==> src/rtl/r_num_pkg.sv <==
// r_num_pkg: shared sample-path defaults, sample type and width helper
package r_num_pkg;
    localparam int WIDTH_DEF = 3;
    localparam int DEPTH_DEF = 8;
    typedef logic [WIDTH_DEF-1:0] sample_t;
    function automatic int clog2(input int v);
        int r;
        r = 0;
        while ((1 << r) < v) r++;
        return r;
    endfunction
endpackage

==> src/rtl/r_num_ring.sv <==
// r_num_ring: circular sample storage with wrapping write pointer and age-indexed read
module r_num_ring
    import r_num_pkg::*;
#(
    parameter int WIDTH = WIDTH_DEF,
    parameter int DEPTH = DEPTH_DEF,
    parameter int AW    = clog2(DEPTH)
) (
    input  logic             clk,
    input  logic             rst,
    input  logic             clr,
    input  logic             en,
    input  logic [WIDTH-1:0] d,
    input  logic [AW-1:0]    rd_idx,
    output logic [WIDTH-1:0] rd_raw,
    output logic [WIDTH-1:0] evict
);
    logic [WIDTH-1:0] mem [DEPTH];
    logic [AW-1:0]    wp;
    logic [AW-1:0]    ra;
    // write pointer wraps naturally because DEPTH is a power of two
    always_ff @(posedge clk)
        wp <= (rst || clr) ? '0 : en ? wp + 1'b1 : wp;
    // storage is not reset; stale entries are masked by the fill count upstream
    always_ff @(posedge clk)
        if (en && !rst && !clr) mem[wp] <= d;
    // newest entry sits one behind the write pointer
    always_comb begin
        ra     = wp - 1'b1 - rd_idx;
        rd_raw = mem[ra];
        evict  = mem[wp];
    end
endmodule

==> src/rtl/r_num_hist.sv <==
// r_num_hist: sample history with fill count, running sum, average and change pulse
module r_num_hist
    import r_num_pkg::*;
#(
    parameter int WIDTH = WIDTH_DEF,
    parameter int DEPTH = DEPTH_DEF,
    localparam int AW   = clog2(DEPTH),
    localparam int SW   = WIDTH + AW
) (
    input  logic             clk,
    input  logic             rst,
    input  logic             en,
    input  logic             clr,
    input  logic [WIDTH-1:0] d,
    input  logic [AW-1:0]    rd_idx,
    output logic [WIDTH-1:0] q,
    output logic [WIDTH-1:0] rd_data,
    output logic [AW:0]      count,
    output logic             full,
    output logic [SW-1:0]    sum,
    output logic [WIDTH-1:0] avg,
    output logic             chg
);
    logic [WIDTH-1:0] rd_raw;
    logic [WIDTH-1:0] evict;
    logic [SW-1:0]    sum_n;
    logic [AW:0]      count_inc;
    r_num_ring #(.WIDTH(WIDTH), .DEPTH(DEPTH), .AW(AW)) u_ring (
        .clk    (clk),
        .rst    (rst),
        .clr    (clr),
        .en     (en),
        .d      (d),
        .rd_idx (rd_idx),
        .rd_raw (rd_raw),
        .evict  (evict)
    );
    // next running sum drops the evicted oldest entry only once the history is full
    always_comb begin
        count_inc = count + 1'b1;
        sum_n     = sum + SW'(d) - (full ? SW'(evict) : SW'(0));
        rd_data   = ({1'b0, rd_idx} < count) ? rd_raw : '0;
    end
    // aggregate state; rst and clr both wipe it, en captures, otherwise hold with chg low
    always_ff @(posedge clk) begin
        if (rst || clr) begin
            q     <= '0;
            count <= '0;
            full  <= 1'b0;
            sum   <= '0;
            avg   <= '0;
            chg   <= 1'b0;
        end else if (en) begin
            q     <= d;
            count <= full ? (AW+1)'(DEPTH) : count_inc;
            full  <= full || (count_inc >= (AW+1)'(DEPTH));
            sum   <= sum_n;
            avg   <= sum_n[SW-1:AW];
            chg   <= (count != '0) && (d != q);
        end else begin
            chg   <= 1'b0;
        end
    end
endmodule

==> config.mk <==
export PLATFORM = ihp-sg13g2
export DESIGN_NAME = r_num_hist
export DESIGN_NICKNAME = d
export VERILOG_FILES = /design/src/rtl/r_num_pkg.sv /design/src/rtl/r_num_ring.sv /design/src/rtl/r_num_hist.sv
export SDC_FILE = /design/constraint.sdc
export NUM_CORES = 1
export LEC_CHECK = 0
export BUFFER_PORTS_ARGS = -buffer_cell sg13g2_buf_2
export CORE_UTILIZATION = 30
export DETAILED_ROUTE_END_ITERATION = 10
export SYNTH_ARGS = -nofsm -noshare
export SYNTH_HDL_FRONTEND = slang
export SYNTH_SLANG_ARGS = --single-unit
export TNS_END_PERCENT = 20
==> constraint.sdc <==
create_clock -name clk -period 3.2 [get_ports clk]
set_clock_uncertainty 0.1 [all_clocks]
set_input_delay 0.96 -clock clk [delete_from_list [all_inputs] [get_ports clk]]
set_output_delay 0.96 -clock clk [all_outputs]
set_load 0.01 [all_outputs]
# Yosys cells after proc, flatten, opt, wreduce, memory -nomap -nowiden
# Memory sizes are Yosys's and may differ from the RTL's. A register that Yosys moved wholly into a read port is not among the register bits.
# Index checks and enable logic that the tools add are counted.
[totals]
regBits = 21
ram_bits = 24
in_bits = 10
output_inout_bits = 21
wordCells = 34
memories = 1
[mem_list]
columns = ["name", "words", "width", "rd", "rd_clocked_by_memory_dff", "write_ports", "line_no", "source"]
rows = [
  ["u_ring.mem", 8, 3, 2, 1, 1, "r_num_ring.sv:18", "logic [WIDTH-1:0] mem [DEPTH];"],
]
[classes]
n_addsub = 6
order_cmp = 2
n_eq_ne = 1
n_mux = 7
n_bitwise = 1
reduce_logical = 9
[ops]
columns = ["op", "n"]
rows = [
  ["3-bit 2-to-1 mux", 4],
  ["6-bit by 3-bit adder with 6-bit output", 1],
  ["6-bit by 3-bit subtractor with 6-bit output", 1],
  ["4-bit by 1-bit adder with 4-bit output, second input constant", 1],
  ["4-bit greater-or-equal comparator, second input constant", 1],
  ["3-bit by 4-bit < comparator with 1-bit output", 1],
  ["4-bit 2-to-1 mux", 1],
  ["4-bit nonzero test", 1],
  ["3-bit by 1-bit adder with 3-bit output, second input constant", 1],
  ["1-bit logical AND", 3],
  ["3-bit inequality test", 1],
  ["3-bit by 1-bit subtractor with 3-bit output, second input constant", 1],
  ["3-bit subtractor", 1],
  ["1-bit zero test", 2],
  ["1-bit logical OR", 2],
  ["1-bit 2-to-1 mux", 2],
  ["2-bit OR reduction", 1],
  ["1-bit inverter", 1],
]

# Depth between registers and ports, before layout
# Gate-level depths: netlist (run 1).
[depth]
ltp_word = 5
depth_mapped = 10

# Hierarchy
# Synthesis (run 1) repeated with hierarchy kept, for this count alone.
[hier_totals]
cells_unflattened = 286
area_unflattened_um2 = 5076.6
[by_module_without_submodules]
columns = ["mod", "n_inst", "cells_per_inst", "area_each_um2"]
rows = [
  ["r_num_ring", 1, 147, 3155.2],
  ["r_num_hist", 1, 139, 1921.4],
]

# Worst setup path before layout (run 1)
# No wires, ideal clock.
[synth_timing]
kind = "input-to-output"
startpoint = "input rd_idx[0]"
endpoint = "output rd_data[1]"
arrival_time_ns = 1.989
t_required_ns = 2.140
path_slack_ns = 0.151
path_stages = 8
n_path_buf = 1
path_cell_list = "nand2b_1 -> nor2_1 -> o21ai_1 -> xnor2_1 -> buf_1 -> mux4_1 -> mux2_1 -> nor2b_1"
[synth_between]
elab_chain_cells = 3
[synth_rtl]
columns = ["element", "line_no", "source"]
rows = [
  ["from (decl)", "r_num_hist.sv:15", "input logic [AW-1:0] rd_idx,"],
  ["3-bit subtractor", "r_num_ring.sv:29", "ra = wp - 1'b1 - rd_idx;"],
  ["memory 8 x 3 bit", "-", ""],
  ["3-bit 2-to-1 mux (*)", "r_num_hist.sv:42", "rd_data = ({1'b0, rd_idx} < count) ? rd_raw : '0;"],
  ["to (decl)", "r_num_hist.sv:17", "output logic [WIDTH-1:0] rd_data,"],
]
# Mark *: on every way between the ends. The rest lies on a longest branch, timed or not.

# Worst setup path after layout (run 1)
[layout_timing]
startpoint = "input rd_idx[0]"
endpoint = "output rd_data[2]"
# Same word-level chain as after synthesis.

==> impl_metrics.py, run 1 <==
metrics = {
    "setup_path": {
        "critPathMaxStageDelay_ns": 0.22,
        "setup.worst_path.start": "rd_idx[0]",
        "cpMostUsedCell": "buf_2",
        "r2r_setup_slack_ns": 1.07,
        "endpoint": "rd_data[2]",
        "cp_cell_sequence": "buf_2, nand2b_2, nor2_2, o21ai_1, xnor2_1, buf_8, buf_1, mux4_1, nand2b_1, a21oi_1, buf_2",
        "path_max_fanout": 6,
        "r2r_end": "sum[5]",
        "cp-end-kind": "primary output",
        "slowest_stage": "mux4_1",
        "crit_required_ns": 2.14,
        "crit_path_start_kind": "input pin",
        "worstRegToRegCells": 8,
        "cp_data_arrival_time_ns": 2.06,
        "critPathKind": "in -> out",
    },
    "placed_design": {
        "dp_hpwl_um": 6930,
        "place_area_um2": 5520,
        "gp_congestion": 0.436,
        "port_buffers": 30,
    },
    "grt": {
        "gr-total-overflow": 0,
        "grt_pass1_vias": 2176,
        "grt_usage_pct": 4.55,
        "grt_max_degree": 9,
        "antenna_found_initial": 0,
        "grt_pass1_wl_um": 13900,
    },
    "power_and_ir_drop": {
        "power.switching_mw": 0.204,
        "p_leak_nw": 667,
        "p_sw_share_pct": 17.7,
        "p_clk_share_pct": 20.8,
        "p_int_mw": 0.945,
        "vdd.ir_drop.worst_mv": 2.65,
        "p_per_area_nw_per_um2": 202,
        "p_comb_share_pct": 10.7,
        "p_seq_share_pct": 68.6,
    },
    "timing": {
        "finalMaxSlewViolations": 0,
        "drv_fanout": 0,
        "min_period_over_period_pct": 97.5,
        "rsz0062_at_grt": "no",
        "timing.slew.headroom_pct": 85.9,
        "clock.fmax_mhz": 320,
        "worst_pin_slew_ns": 0.354,
        "hold_viol_final": 0,
        "whs_ns": 0.205,
        "min_period_ns": 3.12,
        "tns_ns": 0,
        "setup_viol": 0,
    },
    "logic_synthesis": {
        "synth_seq_cells": 44,
        "synthesis.area_um2": 5040,
        "synth-main-ff-cell": "dfrbpq_1",
        "synth_cell_types": 37,
        "yosys-top-cells-area": "dfrbpq_1 (43%), mux4_1 (8.3%), mux2_1 (7.2%)",
        "yosys_warnings": 1,
        "syn_avg_cell_area_um2": 17.2,
        "synth_top_cell_by_area": "dfrbpq_1",
        "syn_inst": 293,
        "synth_top_area_share_pct": 42.8,
        "ys_seq_area_share_pct": 42.8,
    },
    "floorplan": {
        "io_pins": 31,
        "die_w_um": 165,
        "fp-row-count": 33,
        "placeableCoreArea_um2": 16100,
        "die_y_um": 165,
        "start_util_pct": 31.3,
        "tap-cell-count": 0,
        "die-area_um2": 27100,
    },
    "routing": {
        "dr_total_vias": 2145,
        "routed_wl_um": 8800,
        "first_pass_iters": 4,
        "drcViolationCount": 0,
        "ant_nets": 0,
        "first_iter_violations": 85,
        "wl_per_cell_um": 23.5,
        "vias_per_cell": 5.72,
    },
    "run_status": {
        "status": "finished, final reports clean",
    },
    "clocking": {
        "clk_path_buf_depth": 2,
        "cts_buffers": 9,
        "clk_pin_slew_ns": 0.05,
        "htree_num_levels": 3,
        "insertion_delay_ns": 0.23,
        "ctsHoldBuffers": 0,
        "cts_root_buf": "buf_4",
        "cts_tree": "built",
        "cts.sinks": 44,
    },
    "job": {
        "drv_cap": 0,
    },
    "cells_and_area": {
        "final_nets": 383,
        "syn2layout_area_growth_pct": 12.9,
        "final_util_pct": 35.3,
        "design_area_um2": 5690,
        "antenna_cells": 0,
        "final_cell_mix": "dfrbpq_1 (44), tiehi (44), nand2_1 (37)",
        "layout-drive-gt1-share_pct": 13.3,
    },
    "hold_path": {
        "min_path_type": "reg -> reg",
    },
}
-- stage by stage --
step / worst slack (ns) / std cells / power [mW]
after CTS: 0.0715 / 374 / 1.16
final: 0.0796 / 375 / 1.15
after detailed placement: 0.0757 / 361 / 0.921
after global routing: 0.00138 / 375 / 1.19
after global placement: 0.0816 / 361 / 0.918
after floorplan: 0.151 / 336 / 0.892
-- state kept, by name, indices dropped and copies added (netlist names), named ones only --
signal and count:
chg 1, count 4, q 3, sum 6, u_ring.mem 24, u_ring.wp 3
-- final cells by class --
cell class                 instances  area, um^2
fill                            1062       10400
inverter                          10        54.4
clock buffer                       9         131
tie                               44         319
sequential                        44        2160
timing repair buffer              44         390
multi-input combinational        220        2610
clock inverter                     4        21.8
-- power groups by stage --
stage / Sequential (mW) / Clock, mW / Combinational (mW)
6_report: 0.788 / 0.239 / 0.123
2_1_floorplan: 0.794 / 0 / 0.0982
4_1_cts: 0.788 / 0.247 / 0.123
3_5_place_dp: 0.799 / 0 / 0.122
5_1_grt: 0.790 / 0.268 / 0.135
3_3_place_gp: 0.798 / 0 / 0.120
-- cell families after synthesis --
| logic type | Yosys count | share of synthesized area [%] |
|---|---|---|
| simple gates | 124 | 21.6 |
| compound gates | 46 | 8.86 |
| flops | 44 | 42.8 |
| mux | 33 | 16.3 |
| buf+inv | 28 | 5.37 |
| xor+xnor | 17 | 4.90 |
| other cells | 1 | 0.144 |
-- routing by layer --
layer | up-vias | track usage, % | wire, um | share of wire (%)
Metal1 | 1177 | - | - | -
Metal2 | 950 | 11.9 | 5200 | 59
Metal3 | 18 | 6.82 | 3560 | 40
Metal4 | 0 | 0 | 49 | 0.56
Metal5 | - | 0 | 0 | 0
-- synth_stat cells, types with 2 or more instances --
cell type	count
buf_4	4
mux2_1	20
nor2b_1	3
nor4_1	2
a22oi_1	4
mux4_1	11
nor3_1	9
and2_1	10
xor2_1	6
or2_1	2
nor2_1	29
and3_1	7
nand2_1	37
a21oi_1	12
inv_1	10
or4_1	2
dfrbpq_1	44
nand2b_1	7
a21o_1	3
nor3_2	2
xnor2_1	11
o21ai_1	25
mux2_2	2
buf_1	11
nand3_1	8
-- repair_timing --
item | 4_1_cts | 5_1_grt
resized for setup | 0 | 2
endpoints found under the setup margin | 0 | 2
setup buffers | 0 | 1
-- worst min path at each step --
stage / cells after the start / slack (ns) / startpoint / end
final: 2 / 0.21 / u_ring.mem[2][1] / u_ring.mem[2][1]
after global routing: 2 / 0.22 / u_ring.mem[2][1] / u_ring.mem[2][1]
after CTS: 2 / 0.20 / u_ring.mem[3][1] / u_ring.mem[3][1]
after detailed placement: 2 / 0.19 / u_ring.mem[3][1] / u_ring.mem[3][1]
after global placement: 2 / 0.18 / u_ring.mem[2][0] / u_ring.mem[2][0]
after floorplan: 2 / 0.17 / u_ring.mem[5][0] / u_ring.mem[5][0]
-- critical path: cells and delay by family --
family / cells / cell delay [ns]
mux: 1 / 0.22
compound gates: 2 / 0.14
xor+xnor: 1 / 0.12
simple gates: 3 / 0.22
buf+inv: 4 / 0.40
Note: power is estimated with default switching activity, not from simulation.
==> run 2: changes to the inputs <==
PLACE_DENSITY = 0.56   (was not set)
==> impl_metrics.py, run 2 (synthesis gave the netlist of run 1 again) <==
metrics = {
    "timing": {
        "worst_pin_slew_ns": 0.374,
        "timing.slew.headroom_pct": 85.1,
        "tns_ns": 0,
        "setup_viol": 0,
        "clock.fmax_mhz": 320,
        "drv_fanout": 0,
        "setup_slack_ns": 0.0757,
        "hold_viol_final": 0,
        "rsz0062_at_grt": "no",
        "min_period_ns": 3.12,
        "finalMaxSlewViolations": 0,
        "min_period_over_period_pct": 97.6,
    },
    "cells_and_area": {
        "top_regs": "u_ring.mem x24, sum x6, count x4",
        "antenna_cells": 0,
        "top_register": "u_ring.mem",
        "final_cell_mix": "dfrbpq_1 (44), tiehi (44), nand2_1 (37)",
        "largest_reg_flops": 24,
        "syn2layout_area_growth_pct": 12.7,
        "final.fill_count": 1071,
        "layout-drive-gt1-share_pct": 13.4,
        "final_nets": 382,
    },
    "setup_path": {
        "critPathKind": "in -> out",
        "crit_path_start_kind": "input pin",
        "cpMostUsedCell": "buf_2",
        "slowest_stage": "mux4_1",
        "critPathMaxStageDelay_ns": 0.23,
        "worstRegToRegCells": 8,
        "cp_cell_sequence": "buf_2, nand2b_2, nor2_2, o21ai_1, xnor2_1, buf_8, buf_1, mux4_1, nand2b_1, a21oi_1, buf_2",
        "cp_data_arrival_time_ns": 2.06,
        "crit_required_ns": 2.14,
        "path_max_fanout": 6,
        "r2r_end": "sum[4]",
        "cp-end-kind": "primary output",
        "r2r_setup_slack_ns": 0.98,
    },
    "floorplan": {
        "start_util_pct": 31.3,
        "die-area_um2": 27100,
        "placeableCoreArea_um2": 16100,
        "fp-row-count": 33,
        "die_y_um": 165,
        "die_w_um": 165,
        "io_pins": 31,
        "tap-cell-count": 0,
    },
    "clocking": {
        "ctsHoldBuffers": 0,
        "cts_tree": "built",
        "insertion_delay_ns": 0.24,
        "cts_root_buf": "buf_4",
        "cts_buffers": 9,
        "htree_num_levels": 3,
        "cts.sinks": 44,
        "clk_pin_slew_ns": 0.04,
        "clk_path_buf_depth": 2,
    },
    "grt": {
        "grt_pass1_vias": 2189,
        "antenna_found_initial": 0,
        "gr-total-overflow": 0,
        "grt_pass1_wl_um": 14800,
        "grt_max_degree": 9,
        "grt_usage_pct": 4.97,
    },
    "routing": {
        "first_pass_iters": 4,
        "metal2_length_um": 5210,
        "vias_per_cell": 5.77,
        "wl_per_cell_um": 25.2,
        "drcViolationCount": 0,
        "routed_wl_um": 9420,
        "wl_metal4_um": 64,
        "ant_nets": 0,
        "route.metal3.wl_um": 4140,
        "first_iter_violations": 65,
        "dr_total_vias": 2159,
    },
    "hold_path": {
        "min_from": "u_ring.mem[4][1]",
        "whs_endpoint": "u_ring.mem[4][1]",
        "worstHoldPathCells": 2,
        "min_path_type": "reg -> reg",
    },
    "placed_design": {
        "gp_congestion": 0.466,
        "port_buffers": 30,
        "pre_cts_ws_ns": 0.0630,
        "dp_hpwl_um": 7290,
    },
    "job": {
        "drv_cap": 0,
    },
    "power_and_ir_drop": {
        "p_per_area_nw_per_um2": 203,
        "p_leak_nw": 667,
        "vdd.ir_drop.worst_mv": 2.05,
    },
    "run_status": {
        "status": "finished, final reports clean",
    },
}
run 2: repair_timing:
item | CTS | global route
endpoints found under the setup margin | 0 | 1
setup buffers | 0 | 1
resized for setup | 0 | 2
run 2: stage by stage:
stage | util (%) | instances | hold slack, ns | cell area (um^2) | total power, mW
final | 35.3 | 374 | 0.201 | 5680 | 1.15
after global routing | 35.3 | 374 | 0.218 | 5680 | 1.20
after CTS | 35.2 | 373 | 0.204 | 5660 | 1.16
after detailed placement | 34.2 | 360 | 0.190 | 5510 | 0.922
after global placement | 34.2 | 360 | 0.186 | 5510 | 0.920
after floorplan | - | 336 | 0.172 | 5350 | 0.892
run 2: routing by layer:
layer	share of wire (%)	up-vias	GRT usage [%]
Metal1	-	1176	-
Metal2	55	968	12.5
Metal3	44	15	7.83
Metal4	0.68	0	0
Metal5	0	-	0
run 2: cell type report:
type | count | area, um^2 | area share, %
clock buffer | 9 | 131 | 2.30
clock inverter | 4 | 21.8 | 0.383
inverter | 10 | 54.4 | 0.958
tie | 44 | 319 | 5.62
timing repair buffer | 43 | 383 | 6.74
sequential | 44 | 2160 | 38.0
multi-input combinational | 220 | 2610 | 46.0
run 2: critical path, delay by kind of cell:
kind / cells / cell delay [ns]
compound gates: 2 / 0.13
xor+xnor: 1 / 0.12
buf+inv: 4 / 0.40
mux: 1 / 0.23
simple gates: 3 / 0.23
run 2: where the power goes:
group / internal, mW / total (mW) / switching [mW]
clock: 0.107 / 0.239 / 0.131
combinational: 0.0643 / 0.123 / 0.0590
sequential: 0.773 / 0.789 / 0.0159
total: 0.945 / 1.15 / 0.206
run 2: worst max path at each step:
stage | cells past startpoint | to | from | slack (ns)
floorplan | 8 | rd_data[1] | rd_idx[0] | 0.15
global placement | 10 | rd_data[1] | rd_idx[0] | 0.09
detailed placement | 10 | rd_data[1] | rd_idx[0] | 0.06
CTS | 10 | rd_data[1] | rd_idx[0] | 0.06
global route | 11 | rd_data[2] | rd_idx[0] | 0.009
finish | 11 | rd_data[2] | rd_idx[0] | 0.08
==> run 3: changes to the inputs <==
RECOVER_POWER = 100   (was not set)
==> impl_metrics.py, run 3 (synthesis gave the netlist of run 1 again) <==
metrics = {
    "cells_and_area": {
        "antenna_cells": 0,
        "layout-drive-gt1-share_pct": 6.68,
        "final_cell_mix": "dfrbpq_1 (44), tiehi (44), nand2_1 (37)",
        "instances_no_fill": 374,
        "final_util_pct": 34.9,
        "syn2layout_area_growth_pct": 11.5,
        "top_register": "u_ring.mem",
        "top_regs": "u_ring.mem x24, sum x6, count x4",
        "largest_reg_flops": 24,
        "final_nets": 382,
    },
    "grt": {
        "top_usage_layer": "Metal2",
        "use_metal2_pct": 12.5,
        "grt_pass1_wl_um": 14800,
        "gr-usage-metal3_pct": 7.83,
        "antenna_found_initial": 0,
        "use_metal4_pct": 0,
        "grt_pass1_vias": 2189,
        "grt_usage_pct": 4.97,
        "grt_max_degree": 9,
        "gr-total-overflow": 0,
    },
    "setup_path": {
        "r2r_end": "sum[4]",
        "worstRegToRegCells": 8,
        "critPathMaxStageDelay_ns": 0.23,
        "critPathKind": "in -> out",
        "r2r_setup_slack_ns": 0.97,
        "crit_required_ns": 2.14,
        "slowest_stage": "mux4_1",
        "cp.buffers_inverters": 4,
        "crit_path_start_kind": "input pin",
        "cp_data_arrival_time_ns": 2.07,
        "cp_cell_sequence": "buf_2, nand2b_2, nor2_2, o21ai_1, xnor2_1, buf_8, buf_1, mux4_1, nand2b_1, a21oi_1, buf_2",
        "cp-end-kind": "primary output",
        "path_max_fanout": 6,
        "cp_top_family": "buffers and inverters",
        "cpMostUsedCell": "buf_2",
    },
    "power_and_ir_drop": {
        "p_total_mw": 1.15,
        "p_per_area_nw_per_um2": 205,
        "vdd.ir_drop.worst_mv": 2.11,
        "p_leak_nw": 669,
    },
    "timing": {
        "min_period_ns": 3.13,
        "tns_ns": 0,
        "min_period_over_period_pct": 97.7,
        "whs_ns": 0.201,
        "timing.slew.headroom_pct": 83.1,
        "setup_viol": 0,
        "rsz0062_at_grt": "no",
        "hold_viol_final": 0,
        "drv_fanout": 0,
        "finalMaxSlewViolations": 0,
        "worst_pin_slew_ns": 0.424,
        "clock.fmax_mhz": 320,
    },
    "job": {
        "drv_cap": 0,
    },
    "routing": {
        "wl_per_cell_um": 25.2,
        "drcViolationCount": 0,
        "dr_total_vias": 2191,
        "vias_per_cell": 5.86,
        "routed_wl_um": 9420,
        "first_iter_violations": 86,
        "ant_nets": 0,
        "first_pass_iters": 4,
    },
    "clocking": {
        "htree_num_levels": 3,
        "clk_pin_slew_ns": 0.04,
        "clk_path_buf_depth": 2,
        "cts_root_buf": "buf_4",
        "cts_tree": "built",
        "cts_buffers": 9,
        "ctsHoldBuffers": 0,
        "cts.sinks": 44,
        "insertion_delay_ns": 0.24,
    },
    "floorplan": {
        "io_pins": 31,
        "die-area_um2": 27100,
        "placeableCoreArea_um2": 16100,
        "start_util_pct": 31.3,
        "tap-cell-count": 0,
        "die_w_um": 165,
        "die_y_um": 165,
        "fp-row-count": 33,
    },
    "run_status": {
        "status": "finished, final reports clean",
    },
    "hold_path": {
        "min_path_type": "reg -> reg",
        "worstHoldPathCells": 2,
        "min_from": "u_ring.mem[4][1]",
        "whs_endpoint": "u_ring.mem[4][1]",
    },
    "placed_design": {
        "gp_congestion": 0.466,
        "dp.cells": 360,
        "port_buffers": 30,
        "dp_hpwl_um": 7290,
    },
}
-- run 3: what timing repair did --
item                       in CTS  in global routing
setup buffers                   0                  1
setup endpoints to repair       0                  1
resized for setup               0                  2
-- run 3: worst max path at each step --
stage / depth (start not counted) / from / end
after global routing: 11 / rd_idx[0] / rd_data[2]
after global placement: 10 / rd_idx[0] / rd_data[1]
final: 11 / rd_idx[0] / rd_data[2]
after detailed placement: 10 / rd_idx[0] / rd_data[1]
after floorplan: 8 / rd_idx[0] / rd_data[1]
after CTS: 10 / rd_idx[0] / rd_data[1]
-- run 3: routing by layer --
metal	routed length, um	vias to the layer above
Metal1	-	1177
Metal3	4160	20
Metal5	0	-
Metal2	5200	994
Metal4	60	0
-- run 3: power by group --
group,internal [mW],switching (mW),total [mW]
sequential,0.773,0.0158,0.789
combinational,0.0623,0.0589,0.121
clock,0.107,0.131,0.239
-- run 3: stage by stage --
step           cell area [um^2]  worst slack, ns
2_1_floorplan              5350            0.151
3_3_place_gp               5510           0.0924
3_5_place_dp               5510           0.0630
4_1_cts                    5660           0.0631
5_1_grt                    5620          0.00907
6_report                   5620           0.0742
-- run 3: worst register-to-register path, stage delays in order (launching register included) --
cell and delay, ns:
dfrbpq_1 0.35, mux2_1 0.25, o21ai_1 0.28, nor3_1 0.23, o21ai_1 0.13, nand2b_1 0.07
a221oi_1 0.31, mux2_1 0.24, mux2_1 0.13
-- run 3: layout make-up --
| type | count | area (um^2) |
|---|---|---|
| Fill cell | 1075 | 10500 |
| Multi-Input combinational cell | 220 | 2590 |
| Sequential cell | 44 | 2160 |
| Timing Repair Buffer | 43 | 343 |
| Tie cell | 44 | 319 |
| Clock buffer | 9 | 131 |
| Inverter | 10 | 54.4 |
| Clock inverter | 4 | 21.8 |
